==> src/rtl/user_tree_pkg.sv <==
// -----------------------------------------------------------------------------
// user_tree_pkg
// Tree content only: the parent/slot/id/child edge list the walker navigates and
// the per-node data record. tree_pkg turns this into the hardware tables.
// Root is node 0. The chain 0 -(02)-> 2 -(40)-> 10 -> 11 ... -> 17 is deeper
// than the walker's stack. Node 5 holds the same id in two slots, and some slots
// are left empty on purpose.
// -----------------------------------------------------------------------------
package user_tree_pkg;

   typedef struct packed {
      int parent;
      int slot;
      int id;
      int child;
   } dep_t;

   localparam int NUM_DEPS = 18;

   localparam dep_t dependencies [NUM_DEPS] = '{
      '{0, 0, 'h01, 1},
      '{0, 1, 'h02, 2},
      '{0, 2, 'h11, 5},
      '{0, 3, 'h22, 3},
      '{1, 0, 'h10, 4},
      '{5, 0, 'h31, 6},
      '{5, 1, 'h31, 7},
      '{3, 0, 'h05, 8},
      '{3, 2, 'h06, 9},
      '{8, 3, 'h07, 20},
      '{2, 0, 'h40, 10},
      '{10, 0, 'h40, 11},
      '{11, 0, 'h40, 12},
      '{12, 1, 'h40, 13},
      '{13, 0, 'h40, 14},
      '{14, 0, 'h40, 15},
      '{15, 3, 'h40, 16},
      '{16, 0, 'h40, 17}
   };

   // Record payload per node. An odd multiplier keeps every node's record distinct.
   function automatic logic [31:0] node_data(input int n);
      return 32'hA5C3_0000 ^ (32'(n) * 32'h0013_0107);
   endfunction

endpackage

==> src/rtl/tree_pkg.sv <==
// -----------------------------------------------------------------------------
// tree_pkg
// Shared types for the tree walker: the child-table entry, the table and ROM
// shapes, the error codes and the FSM states. It also holds the generator
// functions that expand user_tree_pkg::dependencies into per-slot table entries
// and ROM words.
// -----------------------------------------------------------------------------
package tree_pkg;

   localparam int TREE_ID_W         = 8;
   localparam int TREE_NODE_AW      = 6;
   localparam int TREE_MAX_CHILDREN = 4;
   localparam int TREE_MAX_DEPTH    = 8;
   localparam int TREE_DATA_W       = 32;
   localparam int TREE_NODES        = 2 ** TREE_NODE_AW;

   typedef struct packed {
      logic                    valid;
      logic [TREE_ID_W-1:0]    id;
      logic [TREE_NODE_AW-1:0] addr;
   } child_entry_t;

   typedef child_entry_t child_table_t [TREE_NODES][TREE_MAX_CHILDREN];
   typedef logic [TREE_DATA_W-1:0] node_rom_t [TREE_NODES];

   typedef enum logic [1:0] {
      ERR_OK        = 2'd0,
      ERR_NO_CHILD  = 2'd1,
      ERR_OVERFLOW  = 2'd2,
      ERR_UNDERFLOW = 2'd3
   } err_t;

   typedef enum logic [1:0] {
      S_IDLE   = 2'd0,
      S_SEARCH = 2'd1,
      S_READ   = 2'd2,
      S_OUT    = 2'd3
   } walker_state_t;

   // Child-table slot (node, slot). Slots that no edge names stay invalid.
   function automatic child_entry_t child_entry(input int node, input int slot);
      child_entry_t e;
      e = '0;
      for (int k = 0; k < user_tree_pkg::NUM_DEPS; k++) begin
         if (user_tree_pkg::dependencies[k].parent == node &&
             user_tree_pkg::dependencies[k].slot == slot) begin
            e.valid = 1'b1;
            e.id    = TREE_ID_W'(user_tree_pkg::dependencies[k].id);
            e.addr  = TREE_NODE_AW'(user_tree_pkg::dependencies[k].child);
         end
      end
      return e;
   endfunction

   function automatic logic [TREE_DATA_W-1:0] node_record(input int node);
      return TREE_DATA_W'(user_tree_pkg::node_data(node));
   endfunction

endpackage

==> src/rtl/node_stack.sv <==
// -----------------------------------------------------------------------------
// node_stack
// LIFO holding the parent addresses of the current walk.
// Ports: clk_i/reset_i (async active-low), clear_i (sync empty), push_i/pop_i,
//        push_data_i, top_o (most recent entry), level_o (entry count),
//        full_o, empty_o.
// The caller must not push while full or pop while empty. Assertions flag any
// such access.
// -----------------------------------------------------------------------------
module node_stack #(
   parameter int AW    = 6,
   parameter int DEPTH = 8,
   parameter int LW    = $clog2(DEPTH + 1)
) (
   input  logic          clk_i,
   input  logic          reset_i,
   input  logic          clear_i,
   input  logic          push_i,
   input  logic          pop_i,
   input  logic [AW-1:0] push_data_i,
   output logic [AW-1:0] top_o,
   output logic [LW-1:0] level_o,
   output logic          full_o,
   output logic          empty_o
);

   localparam int IW = $clog2(DEPTH);

   logic [AW-1:0] mem_q [DEPTH];
   logic [LW-1:0] sp_q;
   logic [LW-1:0] sp_m1;

   assign sp_m1   = sp_q - LW'(1);
   assign top_o   = mem_q[sp_m1[IW-1:0]];
   assign level_o = sp_q;
   assign full_o  = (sp_q == LW'(DEPTH));
   assign empty_o = (sp_q == '0);

   always_ff @(posedge clk_i or negedge reset_i) begin
      if (!reset_i) begin
         sp_q <= '0;
      end else if (clear_i) begin
         sp_q <= '0;
      end else if (push_i && !full_o) begin
         sp_q <= sp_q + LW'(1);
      end else if (pop_i && !empty_o) begin
         sp_q <= sp_m1;
      end
   end

   // Storage needs no reset: only entries below sp_q are ever read.
   always_ff @(posedge clk_i) begin
      if (push_i && !full_o && !clear_i) begin
         mem_q[sp_q[IW-1:0]] <= push_data_i;
      end
   end

   a_no_overflow:  assert property (@(posedge clk_i) disable iff (!reset_i) !(push_i && full_o));
   a_no_underflow: assert property (@(posedge clk_i) disable iff (!reset_i) !(pop_i && empty_o));
   a_one_op:       assert property (@(posedge clk_i) disable iff (!reset_i) !(push_i && pop_i));

endmodule

==> src/rtl/node_tree_walker.sv <==
// -----------------------------------------------------------------------------
// node_tree_walker
// Walks the constant tree from tree_pkg, one request at a time. A request is
// either a field id or a pop. Each request yields one node record and an error
// code.
// Ports: clk_i, reset_i (async active-low);
//        request side:  field_id_i, field_pop_i, field_id_valid, field_id_rdy;
//        restart_i: synchronous return to the root, abandoning any request;
//        result side:   node_valid, node_rdy, node_o, node_addr_o,
//                       node_depth_o, node_err_o.
// Latency: for a handshake at edge T, node_valid is high from edge T+3.
// -----------------------------------------------------------------------------
module node_tree_walker
   import tree_pkg::*;
#(
   parameter int ID_W         = TREE_ID_W,
   parameter int NODE_AW      = TREE_NODE_AW,
   parameter int MAX_CHILDREN = TREE_MAX_CHILDREN,
   parameter int MAX_DEPTH    = TREE_MAX_DEPTH,
   parameter int DATA_W       = TREE_DATA_W,
   parameter int DEPTH_W      = $clog2(MAX_DEPTH + 1)
) (
   input  logic               clk_i,
   input  logic               reset_i,
   input  logic [ID_W-1:0]    field_id_i,
   input  logic               field_pop_i,
   input  logic               field_id_valid,
   output logic               field_id_rdy,
   input  logic               restart_i,
   output logic               node_valid,
   input  logic               node_rdy,
   output logic [DATA_W-1:0]  node_o,
   output logic [NODE_AW-1:0] node_addr_o,
   output logic [DEPTH_W-1:0] node_depth_o,
   output logic [1:0]         node_err_o
);

   walker_state_t        state_q;
   logic                 rdy_q;
   logic                 read_phase_q;
   logic [ID_W-1:0]      id_q;
   logic                 pop_q;
   logic [NODE_AW-1:0]   cur_addr_q;
   err_t                 err_q;
   logic [TREE_DATA_W-1:0] rom_q;
   logic                 node_valid_q;
   logic [DATA_W-1:0]    node_q;
   logic [NODE_AW-1:0]   node_addr_q;
   logic [DEPTH_W-1:0]   node_depth_q;
   err_t                 node_err_q;

   child_table_t child_tab;
   node_rom_t    node_rom;

   for (genvar gi = 0; gi < TREE_NODES; gi++) begin : g_node
      assign node_rom[gi] = node_record(gi);
      for (genvar gj = 0; gj < TREE_MAX_CHILDREN; gj++) begin : g_slot
         assign child_tab[gi][gj] = child_entry(gi, gj);
      end
   end

   // Compare every slot in parallel. Build the priority chain from the top slot
   // down, so the lowest matching slot decides the result.
   logic [MAX_CHILDREN-1:0] slot_hit;
   logic [NODE_AW-1:0]      chain_addr [MAX_CHILDREN+1];
   logic                    hit;
   logic [NODE_AW-1:0]      hit_addr;

   assign chain_addr[MAX_CHILDREN] = '0;
   for (genvar gi = 0; gi < MAX_CHILDREN; gi++) begin : g_cmp
      assign slot_hit[gi]   = child_tab[cur_addr_q][gi].valid &&
                              (ID_W'(child_tab[cur_addr_q][gi].id) == id_q);
      assign chain_addr[gi] = slot_hit[gi] ? NODE_AW'(child_tab[cur_addr_q][gi].addr)
                                           : chain_addr[gi+1];
   end
   assign hit      = |slot_hit;
   assign hit_addr = chain_addr[0];

   // Stack control. A restart in the SEARCH cycle cancels the update.
   logic               in_search;
   logic               do_push;
   logic               do_pop;
   logic               stk_full;
   logic               stk_empty;
   logic [NODE_AW-1:0] stk_top;
   logic [DEPTH_W-1:0] stk_level;
   err_t               search_err;

   assign in_search = (state_q == S_SEARCH) && !restart_i;
   assign do_push   = in_search && !pop_q && hit && !stk_full;
   assign do_pop    = in_search && pop_q && !stk_empty;

   always_comb begin
      search_err = ERR_OK;
      if (pop_q) begin
         if (stk_empty) search_err = ERR_UNDERFLOW;
      end else if (!hit) begin
         search_err = ERR_NO_CHILD;
      end else if (stk_full) begin
         search_err = ERR_OVERFLOW;
      end
   end

   node_stack #(
      .AW    (NODE_AW),
      .DEPTH (MAX_DEPTH),
      .LW    (DEPTH_W)
   ) u_stack (
      .clk_i       (clk_i),
      .reset_i     (reset_i),
      .clear_i     (restart_i),
      .push_i      (do_push),
      .pop_i       (do_pop),
      .push_data_i (cur_addr_q),
      .top_o       (stk_top),
      .level_o     (stk_level),
      .full_o      (stk_full),
      .empty_o     (stk_empty)
   );

   // Block-ROM style registered read, addressed by the already-updated cur_addr.
   always_ff @(posedge clk_i) begin
      rom_q <= node_rom[cur_addr_q];
   end

   // READ lasts two cycles. The first covers the ROM read latency. The second
   // loads the output registers, so OUT begins three edges after the handshake.
   always_ff @(posedge clk_i or negedge reset_i) begin
      if (!reset_i) begin
         state_q      <= S_IDLE;
         rdy_q        <= 1'b0;
         read_phase_q <= 1'b0;
         id_q         <= '0;
         pop_q        <= 1'b0;
         cur_addr_q   <= '0;
         err_q        <= ERR_OK;
         node_valid_q <= 1'b0;
         node_q       <= '0;
         node_addr_q  <= '0;
         node_depth_q <= '0;
         node_err_q   <= ERR_OK;
      end else if (restart_i) begin
         state_q      <= S_IDLE;
         rdy_q        <= 1'b1;
         read_phase_q <= 1'b0;
         cur_addr_q   <= '0;
         node_valid_q <= 1'b0;
      end else begin
         unique case (state_q)
            S_IDLE: begin
               rdy_q <= 1'b1;
               if (field_id_valid && rdy_q) begin
                  id_q    <= field_id_i;
                  pop_q   <= field_pop_i;
                  rdy_q   <= 1'b0;
                  state_q <= S_SEARCH;
               end
            end
            S_SEARCH: begin
               if (do_push) begin
                  cur_addr_q <= hit_addr;
               end else if (do_pop) begin
                  cur_addr_q <= stk_top;
               end
               err_q   <= search_err;
               state_q <= S_READ;
            end
            S_READ: begin
               read_phase_q <= !read_phase_q;
               if (read_phase_q) begin
                  node_q       <= DATA_W'(rom_q);
                  node_addr_q  <= cur_addr_q;
                  node_depth_q <= stk_level;
                  node_err_q   <= err_q;
                  node_valid_q <= 1'b1;
                  state_q      <= S_OUT;
               end
            end
            S_OUT: begin
               if (node_rdy) begin
                  node_valid_q <= 1'b0;
                  rdy_q        <= 1'b1;
                  state_q      <= S_IDLE;
               end
            end
         endcase
      end
   end

   assign field_id_rdy = rdy_q && !restart_i;
   assign node_valid   = node_valid_q;
   assign node_o       = node_q;
   assign node_addr_o  = node_addr_q;
   assign node_depth_o = node_depth_q;
   assign node_err_o   = node_err_q;

endmodule

==> config.mk <==
export PLATFORM = asap7
export DESIGN_NAME = node_tree_walker
export DESIGN_NICKNAME = d
export VERILOG_FILES = /design/src/rtl/user_tree_pkg.sv /design/src/rtl/tree_pkg.sv /design/src/rtl/node_stack.sv /design/src/rtl/node_tree_walker.sv
export SDC_FILE = /design/constraint.sdc
export NUM_CORES = 1
export LEC_CHECK = 0
export BUFFER_PORTS_ARGS = -buffer_cell BUFx2_ASAP7_75t_R
export CORE_ASPECT_RATIO = 0.8
export CORE_MARGIN = 1.5
export CORE_UTILIZATION = 45
export CORNER = TC
export CTS_CLUSTER_DIAMETER = 40
export DETAILED_ROUTE_END_ITERATION = 12
export PLACE_DENSITY = 0.69
export SKIP_CTS_REPAIR_TIMING = 1
export SYNTH_ARGS = -nofsm -noshare
export SYNTH_HDL_FRONTEND = slang
export SYNTH_SLANG_ARGS = --single-unit
==> constraint.sdc <==
# times in ps, capacitances in fF
create_clock -name clk_i -period 450 [get_ports clk_i]
set_input_delay 112.5 -clock clk_i [delete_from_list [all_inputs] [get_ports clk_i]]
set_output_delay 112.5 -clock clk_i [all_outputs]
set_load 5 [all_outputs]
# == Word-level counts from Yosys, hierarchy flattened ==
# Memory sizes are Yosys's and may differ from the RTL's. A register that Yosys moved wholly into a read port is not among the register bits.
# Index checks and enable logic that the tools add are counted.
# Widths: inputs -> output; s select.
# totals
reg_bits,70
latch_bits,0
mem_bits_rw,48
mem_bits_ro,5888
input_bits,14
output_inout_bits,46
wordCells,102
memories,3
# memory_table
memory,words,width,read_ports,rd_ports_with_merged_regs,write_ports,line,source
(no name shown),64,60,1,0,0,node_tree_walker.sv:73,assign chain_addr[gi] = slot_hit[gi] ? NODE_AW'(child_tab[cur_addr_q][gi].addr)
(no name shown),64,32,1,1,0,node_tree_walker.sv:123,rom_q <= node_rom[cur_addr_q];
u_stack.mem_q,8,6,1,0,1,node_stack.sv:29,logic [AW-1:0] mem_q [DEPTH];
# op_classes
addsub,2
mul,0
div,0
order_cmp,1
eq_ne,11
shift,0
muxes,34
n_bitwise,2
n_reduce_logical,36
# ops
operator,n
$mux 60,2
$mux 6,8
$eq 8x8->1,4
$mux 2,8
$logic_and 1x1->1,15
$mux 4,3
$reduce_and 3->1,4
$reduce_bool 3->1,4
$mux 1,10
$ne 3x3->1 const B,3
$pmux 2 s4,1
$ge 7x7->1 const B,1
$not 6->7,1
$reduce_and 2->1,3
$logic_not 1->1,5
$add 4x1->4 const B,1
$eq 2x2->1 const B,2
$eq 4x4->1 const B,1
$logic_not 4->1,1
$pmux 1 s2,2
$reduce_bool 2->1,2
$reduce_or 4->1,1
$sub 4x1->4 const B,1
$eq 2x1->1 const B,1
2 further kinds,2

# == Depth between registers and ports, before layout ==
# Gate-level depths: netlist (run 1).
# depth
ltp_word,13
depth_mapped,12
mapped_depth_nobuf,8

# == Cells and area by module ==
# From an unflattened synthesis (run 1), not the netlist that was laid out.
# hier_totals
hier_cells,857
area_unflattened_um2,113.170
# by_module_without_submodules
mod,n_inst,cells_each,area_each_um2,seq_area_each_um2
node_tree_walker,1,550,73.090,30.705
node_stack,1,307,40.080,15.513

# == Least setup slack after synthesis (run 1) ==
# Ideal clock, no wire load.
# synth_path
kind,reg-to-reg
start,register cur_addr_q[0]
end,memory u_stack.mem_q[7][1]
setup_time_ps,19.8
t_arrival_ps,379.9
t_required_ps,430.2
slack_ps,50.3
path_stages_with_launch,11
n_path_buf,2
synth_period_minus_slack_ps,399.7
path_cell_list,DFFASRHQNx1 -> BUFx8 -> AND4x2 -> AND4x1 -> NOR3x1 -> OR4x1 -> OA211x2 -> AO211x2 -> BUFx3 -> NAND2x1 -> OA21x2
# synth_via
elab_chain_cells,13
word_cells_on_any_way,19
classes_between,eq/ne (4); mux (4); bitwise (1); reduce/logical (9); memory (1)
# synth_lines
item,line,source
"start, declared",node_tree_walker.sv:43,logic [NODE_AW-1:0] cur_addr_q;
"start signal, assigned",node_tree_walker.sv:161,cur_addr_q <= hit_addr;
"start signal, assigned",node_tree_walker.sv:163,cur_addr_q <= stk_top;
$not 6->7 (not written as such) *,"node_tree_walker.sv:71, node_tree_walker.sv:72",
$mem_v2 64x60 *,-,
$mux 60 * (2 in a row),-,
$eq 8x8->1,node_tree_walker.sv:72,(ID_W'(child_tab[cur_addr_q][gi].id) == id_q);
$logic_and 1x1->1,node_tree_walker.sv:71,assign slot_hit[gi] = child_tab[cur_addr_q][gi].valid &&
$reduce_or 4->1 *,node_tree_walker.sv:76,assign hit = |slot_hit;
$logic_and 1x1->1 * (2 in a row),node_tree_walker.sv:90,assign do_push = in_search && !pop_q && hit && !stk_full;
$logic_and 1x1->1 * (2 in a row),node_stack.sv:53,if (push_i && !full_o && !clear_i) begin
$mux 1 *,node_stack.sv:53,
$mux 1 (not written as such) *,node_stack.sv:54,mem_q[sp_q[IW-1:0]] <= push_data_i;
"end, declared",node_stack.sv:29,
# Every way passes the cells marked *; elsewhere a longest branch is shown, timed or not. The select of a mux whose other input is x is not followed.

# == Worst setup path in the final report (run 1) ==
# layout_path
start,register cur_addr_q[4]
end,memory u_stack.mem_q[4][5]
# Same word-level chain as after synthesis.

==> results.yml, run 1 <==
detailed_routing:
  dr.pass1.iters: 4
  vias: 8375
  drc_errors: 0
  routed_wl_um: 2480
  ant_nets: 0
  routed_via_density: 7.62
  wl_per_cell_um: 2.26
  drt_iter0_markers: 263
synthesis:
  yosysSeqAreaShare: 0.389
  syn-cell-area_um2: 119
  ys_ff_latch: 139
  synth-async-reset-ratio: 0.468
  ys_warn_count: 1
  dominantRegCellSynth: "DFFHQNx1"
  ys_types: 48
  syn_inst: 883
  syn_area_per_cell_um2: 0.134
power:
  pwr-share-clk: 0.309
  p_int_w: 0.000755
  pwr-share-seq: 0.383
  leakage_nw: 121
  p_switching_w: 0.000428
  vdd_drop_max_uv: 2910
  power.total_w: 0.00118
  p_comb_frac: 0.308
  p_per_area_mw_per_mm2: 8970
  swShare: 0.362
clocking:
  cts_buffers: 17
  htree_levels: 4
  clk_pin_slew_ps: 20
  cts_tree: "built"
  insertion_delay_ps: 86
  clock_path_buffers: 2
  root_buffer: "BUFx4"
  clock_sinks: 139
placed_design:
  dp_hpwl_um: 1760
  portBuffers: 55
  dp.cells: 1065
  gp_congestion: 0.589
timing:
  post-route-period-util: 1.01
  max_freq_mhz: 2200
  hold_ws_ps: 42.7
  tightest_slew_ps: 162
  timing.slew.headroom: 0.495
  slew_viol_final: 0
  rsz0062_at_grt: "false"
  fin_worst_skew_ps: 6.33
  finalSetupTns_ps: -6.45
  fin_crit_ps: 454
  setup_slack_ps: -4.41
  hold_viol: 0
  setup_viol: 2
die:
  ios: 60
  die_height_um: 17.5
  initial_core_util: 0.457
  dieArea_um2: 371
  rows: 53
  core_um2: 260
  die_w_um: 21.2
grt:
  grt_pass1_wl_um: 3880
  overflow: 0
  grt_pass1_vias: 7229
  track_usage: 0.0813
  grt_max_degree: 59
cells_and_area:
  layout_common_cells: "INVx1 (85), NAND2x1 (78), OA21x2 (77)"
  drive_above_1_share: 0.335
  syn_to_final_growth_pct: 11.1
  final_util: 0.508
  diodes: 0
  layout_commonest_cell: "INVx1"
  fin_nets: 994
  layoutNonFillerInstCount: 1099
flow_run:
  drv_cap: 0
worst_setup_path:
  cp_slowest_cell: "DFFASRHQNx1"
  cp-startpoint: "cur_addr_q[4]$_DFFE_PN0P_"
  r2r_end: "u_stack.mem_q[4][5]$_DFFE_PP_"
  cp_cell_sequence: "BUFx6f -> AND4x2 -> AOI211x1 -> AO21x1 -> AO32x1 -> OA31x2 -> BUFx6f -> NAND3x2 -> AND2x2"
  cp.arrival_ps: 526
  end_kind: "flop"
  crit_cells: 9
  path_common_cell: "BUFx6f"
  reg2reg_depth: 9
  reg2reg_from: "cur_addr_q[4]$_DFFE_PN0P_"
  startpoint_type: "flop"
  critPathCapture: "u_stack.mem_q[4][5]$_DFFE_PP_"
  rrSetupSlack_ps: -4
  crit_path_max_incr_delay_ps: 60
  crit_type: "reg2reg"
  cp_num_buf_inv: 2
  crit_fanout: 45
  critPathTopFamily: "compound AO/OA/AOI/OAI gates"
  crit_required_ps: 522
hold_path:
  hold_path.class: "in2async"
status:
  violations: "setup timing"
  status: "finished, violations left"
power groups by stage:
stage / Combinational, W / Clock, W / Sequential (W)
finish: 0.000365 / 0.000365 / 0.000454
global route: 0.000382 / 0.000382 / 0.000457
CTS: 0.000366 / 0.000368 / 0.000454
detailed placement: 0.000365 / 0 / 0.000464
global placement: 0.000364 / 0 / 0.000464
floorplan: 0.000301 / 0 / 0.000451
logic make-up (layout without fill, tap and decap cells):
logic type / count (synthesis) / count (layout) / share of synthesized area
AOI/OAI and AO/OA: 263 / 263 / 0.252
xor gates and xnor gates: 19 / 19 / 0.0257
DFF: 139 / 139 / 0.389
other: 2 / 69 / 0.000737
adders and majority gates: 2 / 2 / 0.00221
buffers and inverters: 167 / 210 / 0.0921
and+or+nand+nor: 291 / 291 / 0.239
Yosys cell counts (7+ instances only):
cell type	number	area, um^2
INVx1	86	3.76
NAND2x1	78	6.82
OA21x2	77	7.86
DFFHQNx1	74	21.6
DFFASRHQNx1	65	24.6
BUFx2	64	4.67
AO21x1	60	5.25
AND4x1	43	4.39
AOI21x1	43	5.02
AND2x2	39	3.41
AND3x1	31	2.71
NOR2x1	30	2.62
OR3x1	25	2.19
OA211x2	24	2.80
XNOR2x2	19	3.05
OR2x2	15	1.31
AOI211x1	9	1.57
OAI21x1	9	1.05
OR4x1	9	0.919
AO32x1	8	0.933
OA222x2	7	1.22
layer usage:
layer / part of all wire / wire, um / global-route usage
M7: 0 / 0 / 0
M4: 0.12 / 297 / 0.0260
M2: 0.43 / 1070 / 0.217
M3: 0.43 / 1080 / 0.141
M5: 0.015 / 38 / 0.0154
M6: 0 / 0 / 0
flip-flops by register name, summed over array words and instances, names as in the netlist:
| register | flops |
|---|---|
| node_addr_o | 6 |
| node_depth_o | 4 |
| node_valid | 1 |
| rom_q | 26 |
| node_o | 27 |
| u_stack.level_o | 4 |
| state_q | 2 |
| node_err_o | 2 |
| err_q | 2 |
| id_q | 8 |
| cur_addr_q | 6 |
| u_stack.mem_q | 48 |
| read_phase_q | 1 |
| pop_q | 1 |
| rdy_q | 1 |
stage by stage:
| step | setup WS (ps) | cell area (um^2) |
|---|---|---|
| 2_1_floorplan | 50.3 | 122 |
| 3_3_place_gp | 17.3 | 126 |
| 3_5_place_dp | 16.0 | 126 |
| 4_1_cts | 11.2 | 132 |
| 5_1_grt | 1.76 | 132 |
| 6_report | -4.41 | 132 |
worst min-delay path by stage:
stage | slack (ps) | end | from | cells past startpoint
5_1_grt | 41 | id_q[2]$_DFFE_PN0P_ | field_id_i[2] | 2
4_1_cts | 45 | id_q[0]$_DFFE_PN0P_ | field_id_i[0] | 2
3_5_place_dp | 50 | u_stack.mem_q[0][5]$_DFFE_PP_ | u_stack.mem_q[0][5]$_DFFE_PP_ | 1
2_1_floorplan | 48 | u_stack.mem_q[0][5]$_DFFE_PP_ | u_stack.mem_q[0][5]$_DFFE_PP_ | 1
6_report | 43 | node_o[0]$_DFFE_PN0P_ | reset_i | 1
3_3_place_gp | 50 | u_stack.mem_q[0][5]$_DFFE_PP_ | u_stack.mem_q[0][5]$_DFFE_PP_ | 1
cell type report:
type                            instances  area (um^2)
Tie cell                               69         3.02
Timing Repair Buffer                   91         8.09
Fill cell                            1296          128
Multi-Input combinational cell        575         61.7
Tap cell                              106         3.09
Clock buffer                           17         3.37
Inverter                               87         3.85
Clock inverter                         15         2.61
Sequential cell                       139         46.2
(Power assumes the default switching activity.)
==> run 2, diff against run 1 <==
SYNTH_HIERARCHICAL = 1   (was unset)
SYNTH_MINIMUM_KEEP_SIZE = 0   (was unset)
==> run 2 against run 1 <==
The flow still finishes with violations (setup timing). Clock power rose by 2%. Synthesized area is 4.7% lower. Global-route usage is 0.52 points lower. Critical endpoint is now u_stack/mem_q[2][4]$_DFFE_PP_.
==> results.yml, run 2 <==
timing:
  slew_viol_final: 0
  max_freq_mhz: 2200
  hold_ws_ps: 47.0
  hold_viol: 0
  setup_slack_ps: -4.79
  timing.slew.headroom: 0.390
  fin_worst_skew_ps: 5.83
  setup_viol: 26
  tightest_slew_ps: 195
  post-route-period-util: 1.01
  rsz0062_at_grt: "true"
  fin_crit_ps: 455
status:
  violations: "setup timing"
  status: "finished, violations left"
detailed_routing:
  drc_errors: 0
  wl_m2_um: 1010
  vias: 8042
  ant_nets: 0
  dr.pass1.iters: 4
  drt_iter0_markers: 203
  route.m3.wl_um: 989
  routed_via_density: 7.14
  wl_m4_um: 240
  routed_wl_um: 2270
  wl_per_cell_um: 2.02
power:
  leakage_nw: 123
  p_per_area_mw_per_mm2: 9420
  vdd_drop_max_uv: 2640
die:
  rows: 52
  dieArea_um2: 356
  die_height_um: 17.2
  ios: 60
  core_um2: 249
  die_w_um: 20.7
  initial_core_util: 0.455
synthesis:
  synth-async-reset-ratio: 0.468
  synth.most_common_cell: "NAND2x1"
  syn_area_per_cell_um2: 0.132
  synthTopCellsByCount: "NAND2x1 (119), OA21x2 (95), INVx1 (86)"
  ys_warn_count: 33
  synth_top_cell_area_share: 0.218
  synth_top_area_cell: "DFFASRHQNx1"
  ys_ff_latch: 139
  yosysSeqAreaShare: 0.408
  syn_inst: 857
  dominantRegCellSynth: "DFFHQNx1"
  synth_area_leaders: "DFFASRHQNx1 (22%), DFFHQNx1 (19%), NAND2x1 (9.2%)"
  ys_types: 41
  syn-cell-area_um2: 113
worst_setup_path:
  cp.arrival_ps: 533
  startpoint_type: "flop"
  rrSetupSlack_ps: -5
  crit_required_ps: 528
  reg2reg_from: "cur_addr_q[4]$_DFFE_PN0P_"
  crit_type: "reg2reg"
  end_kind: "flop"
  cp-startpoint: "cur_addr_q[4]$_DFFE_PN0P_"
  crit_fanout: 11
grt:
  track_usage: 0.0761
  grt-busiest-layer: "M2"
  grt_max_degree: 57
  grtUsagem3: 0.132
  grt_pass1_wl_um: 3550
  grt_pass1_vias: 6940
  gr-usage-m4: 0.0224
  grt_use_m2: 0.203
  overflow: 0
clocking:
  root_buffer: "BUFx4"
  clock_path_buffers: 2
  clock_sinks: 139
  clk_pin_slew_ps: 17
  insertion_delay_ps: 85
  cts_buffers: 17
  cts_tree: "built"
  htree_levels: 4
hold_path:
  hold_path.class: "in2reg"
  hp-start: "field_id_i[1]"
cells_and_area:
  layoutNonFillerInstCount: 1126
  syn_to_final_growth_pct: 15.6
  layout_commonest_cell: "NAND2x1"
  multiInputGateArea_um2: 57.0
  drive_above_1_share: 0.375
  layout_common_cells: "NAND2x1 (117), OA21x2 (95), INVx1 (84)"
  regArea_um2: 46.2
  diodes: 0
  nFillCells: 1312
  fin_nets: 1023
  largest_reg_flops: 48
placed_design:
  gp_congestion: 0.569
  dpl_worst_slack_ps: -15.0
  portBuffers: 55
  dp_hpwl_um: 1610
  dp.cells: 1086
flow_run:
  drv_cap: 0
==> run 2: kinds of logic (layout without fill, tap and decap cells) <==
kind of cell / after synthesis / after routing / synth area share
AND/OR/NAND/NOR: 276 / 277 / 0.227
buffers and inverters: 161 / 259 / 0.0901
flip-flops: 139 / 139 / 0.408
AO/OA/AOI/OAI: 254 / 254 / 0.239
other: 3 / 69 / 0.00116
XOR/XNOR: 24 / 24 / 0.0341
==> run 2: power breakdown <==
part	total (W)	switching, W	internal, W
clock	0.000371	0.000159	0.000211
sequential	0.000464	0.0000389	0.000425
combinational	0.000397	0.000214	0.000184
==> run 2: critical path, cell delays in order, from the launching register on <==
cell and delay [ps]:
DFFASRHQNx1 71, BUFx3 28, BUFx3 19, NAND2x2 9, OR5x1 61, NOR2x1 22, OAI22x1 17, OR5x1 51
AO31x2 27, INVx3 15, INVx5 12, OR5x1 43, BUFx6f 26, BUFx3 21, OA21x2 23
==> run 2: area by class of cell <==
class	count	area share
Tap cell	104	0.0232
Multi-Input combinational cell	555	0.436
Inverter	90	0.0317
Clock buffer	23	0.0337
Clock inverter	9	0.00702
Timing Repair Buffer	137	0.0922
Tie cell	69	0.0231
Sequential cell	139	0.353
==> run 2: per-stage QoR <==
| stage | utilization | setup TNS (ps) | cell area (um^2) | total power [W] |
|---|---|---|---|---|
| after floorplan | - | -1346 | 116 | 0.000786 |
| after global placement | 0.500 | -178 | 124 | 0.000868 |
| after detailed placement | 0.500 | -357 | 124 | 0.000871 |
| after CTS | 0.522 | -368 | 130 | 0.00124 |
| after global routing | 0.526 | -286 | 131 | 0.00127 |
| final | 0.526 | -61.7 | 131 | 0.00123 |
==> run 2: path summary, 6_finish.rpt <==
path / endpoint / cells after the start
max: u_stack/mem_q[2][4]$_DFFE_PP_ / 14
min: id_q[1]$_DFFE_PN0P_ / 2
max reg2reg: u_stack/mem_q[2][4]$_DFFE_PP_ / 14
min reg2reg: u_stack/mem_q[4][1]$_DFFE_PP_ / 1
max in group asynchronous: cur_addr_q[4]$_DFFE_PN0P_ / 2
min in group asynchronous: node_o[1]$_DFFE_PN0P_ / 1
==> run 2: per-layer routing <==
| metal | vias to the layer above | part of all wire |
|---|---|---|
| M1 | 3107 | - |
| M2 | 4384 | 0.44 |
| M3 | 509 | 0.44 |
| M4 | 42 | 0.11 |
| M5 | 0 | 0.015 |
| M6 | 0 | 0 |
| M7 | - | 0 |
==> run 3, diff against run 2 <==
CORE_ASPECT_RATIO = 1.1   (was 0.8)
TNS_END_PERCENT = 10   (was unset)
==> run 3 against run 2 <==
The flow still finishes with violations (setup timing). Clock power down 2%. Setup slack worse by 4.5 ps. Cell count is 1.6% higher. Sequential share of layout area decreased by 0.15 points. Combinational power about the same. Sequential power about the same. Largest cell class unchanged.
==> results.yml, run 3 (synthesis gave the netlist of run 2 again) <==
cells_and_area:
  layout_commonest_cell: "NAND2x1"
  syn_to_final_growth_pct: 16.1
  regArea_um2: 46.2
  nFillCells: 1305
  drive_above_1_share: 0.373
  layout_common_cells: "NAND2x1 (119), OA21x2 (95), INVx1 (83)"
  fin_nets: 1023
  diodes: 0
  multiInputGateArea_um2: 57.0
  largest_reg_flops: 48
worst_setup_path:
  cp_num_buf_inv: 3
  crit_path_max_incr_delay_ps: 71
  critPathTopFamily: "simple AND/OR/NAND/NOR gates"
  cp_slowest_cell: "DFFASRHQNx1"
  startpoint_type: "flop"
  cp-startpoint: "cur_addr_q[4]$_DFFE_PN0P_"
  reg2reg_from: "cur_addr_q[4]$_DFFE_PN0P_"
  cp_cell_sequence: "AND2x4 -> AND4x1 -> XNOR2x2 -> OR5x1 -> OR5x1 -> AO31x2 -> INVx3 -> INVx5 -> OR5x1 -> BUFx6f -> NAND2x1 -> OA21x2"
  crit_fanout: 6
  crit_required_ps: 520
  path_common_cell: "OR5x1"
  cp.arrival_ps: 529
  crit_type: "reg2reg"
  end_kind: "flop"
grt:
  grt_pass1_wl_um: 3530
  track_usage: 0.0760
  grt_max_degree: 57
  overflow: 0
  grt_pass1_vias: 7219
die:
  dieArea_um2: 356
  rows: 61
  core_um2: 248
  ios: 60
  die_w_um: 18.1
  die_height_um: 19.6
  initial_core_util: 0.456
detailed_routing:
  ant_nets: 0
  wl_per_cell_um: 1.94
  routed_wl_um: 2220
  drc_errors: 0
  dr.pass1.iters: 4
  drt_iter0_markers: 219
  routed_via_density: 6.87
  vias: 7861
power:
  p_per_area_mw_per_mm2: 9340
  leakage_nw: 123
  power.total_w: 0.00123
  vdd_drop_max_uv: 4190
clocking:
  htree_levels: 4
  insertion_delay_ps: 87
  clock_path_buffers: 2
  cts_tree: "built"
  clock_sinks: 139
  root_buffer: "BUFx4"
  clk_pin_slew_ps: 16
  cts_buffers: 17
timing:
  setup_slack_ps: -9.33
  slew_viol_final: 0
  finalSetupTns_ps: -54.0
  setup_viol: 10
  rsz0062_at_grt: "true"
  timing.slew.headroom: 0.545
  hold_viol: 0
  post-route-period-util: 1.02
  tightest_slew_ps: 146
  max_freq_mhz: 2180
  fin_worst_skew_ps: 7.53
  fin_crit_ps: 459
placed_design:
  dpl_worst_slack_ps: -8.11
  dp_hpwl_um: 1610
  portBuffers: 55
  gp_congestion: 0.560
status:
  status: "finished, violations left"
  violations: "setup timing"
hold_path:
  hp-start: "field_id_i[0]"
  hold_path.class: "in2reg"
flow_run:
  drv_cap: 0
-- run 3: cell types whose count changed in the layout (fill, tap and decap cells not counted), sizes merged --
| cell | change |
|---|---|
| BUF | -2 |
| INV | +2 |
-- run 3: worst register-to-register path, delay by kind of cell, from the launching register on --
kind	cells	stage delay (ps)
and+or+nand+nor	6	232
AOI/OAI and AO/OA	2	50
DFF	1	71
xor gates and xnor gates	1	36
buffers and inverters	3	52
-- run 3: stage by stage --
stage           util  hold WS [ps]  cell area, um^2  std cells
2_1_floorplan      -          50.3              116        923
3_3_place_gp   0.505          53.5              125       1106
3_5_place_dp   0.505          52.3              125       1106
4_1_cts        0.526          45.3              131       1138
5_1_grt        0.529          42.3              131       1144
6_report       0.529          47.8              131       1144
-- run 3: cell type report --
type / instances / share of cell area
tap: 122 / 0.0271
clock inverter: 11 / 0.00766
inverter: 90 / 0.0316
multi-input combinational: 555 / 0.434
sequential: 139 / 0.352
clock buffer: 21 / 0.0323
tie: 69 / 0.0230
timing repair buffer: 137 / 0.0921
-- run 3: final timing paths --
kind | end | slack, ps | depth (start not counted)
worst max-delay path | u_stack/mem_q[3][3]$_DFFE_PP_ | -9 | 12
worst min-delay path | id_q[0]$_DFFE_PN0P_ | 48 | 2
worst max register to register | u_stack/mem_q[3][3]$_DFFE_PP_ | -9 | 12
worst min register to register | u_stack/mem_q[4][1]$_DFFE_PP_ | 53 | 1
max in group asynchronous | node_depth_o[1]$_DFFE_PN0P_ | 295 | 2
min in group asynchronous | node_o[12]$_DFFE_PN0P_ | 48 | 1
-- run 3: routing by layer --
metal	vias to the layer above	wire [um]	GRT usage
M4	71	136	0.0184
M6	0	0	0
M1	3107	-	-
M5	0	61	0.0215
M7	-	0	0
M2	4348	832	0.163
M3	335	1190	0.166
-- run 3: power by group --
part / internal (W) / total [W] / switching (W)
registers: 0.000425 / 0.000465 / 0.0000404
logic: 0.000185 / 0.000396 / 0.000211
clock network: 0.000207 / 0.000365 / 0.000158
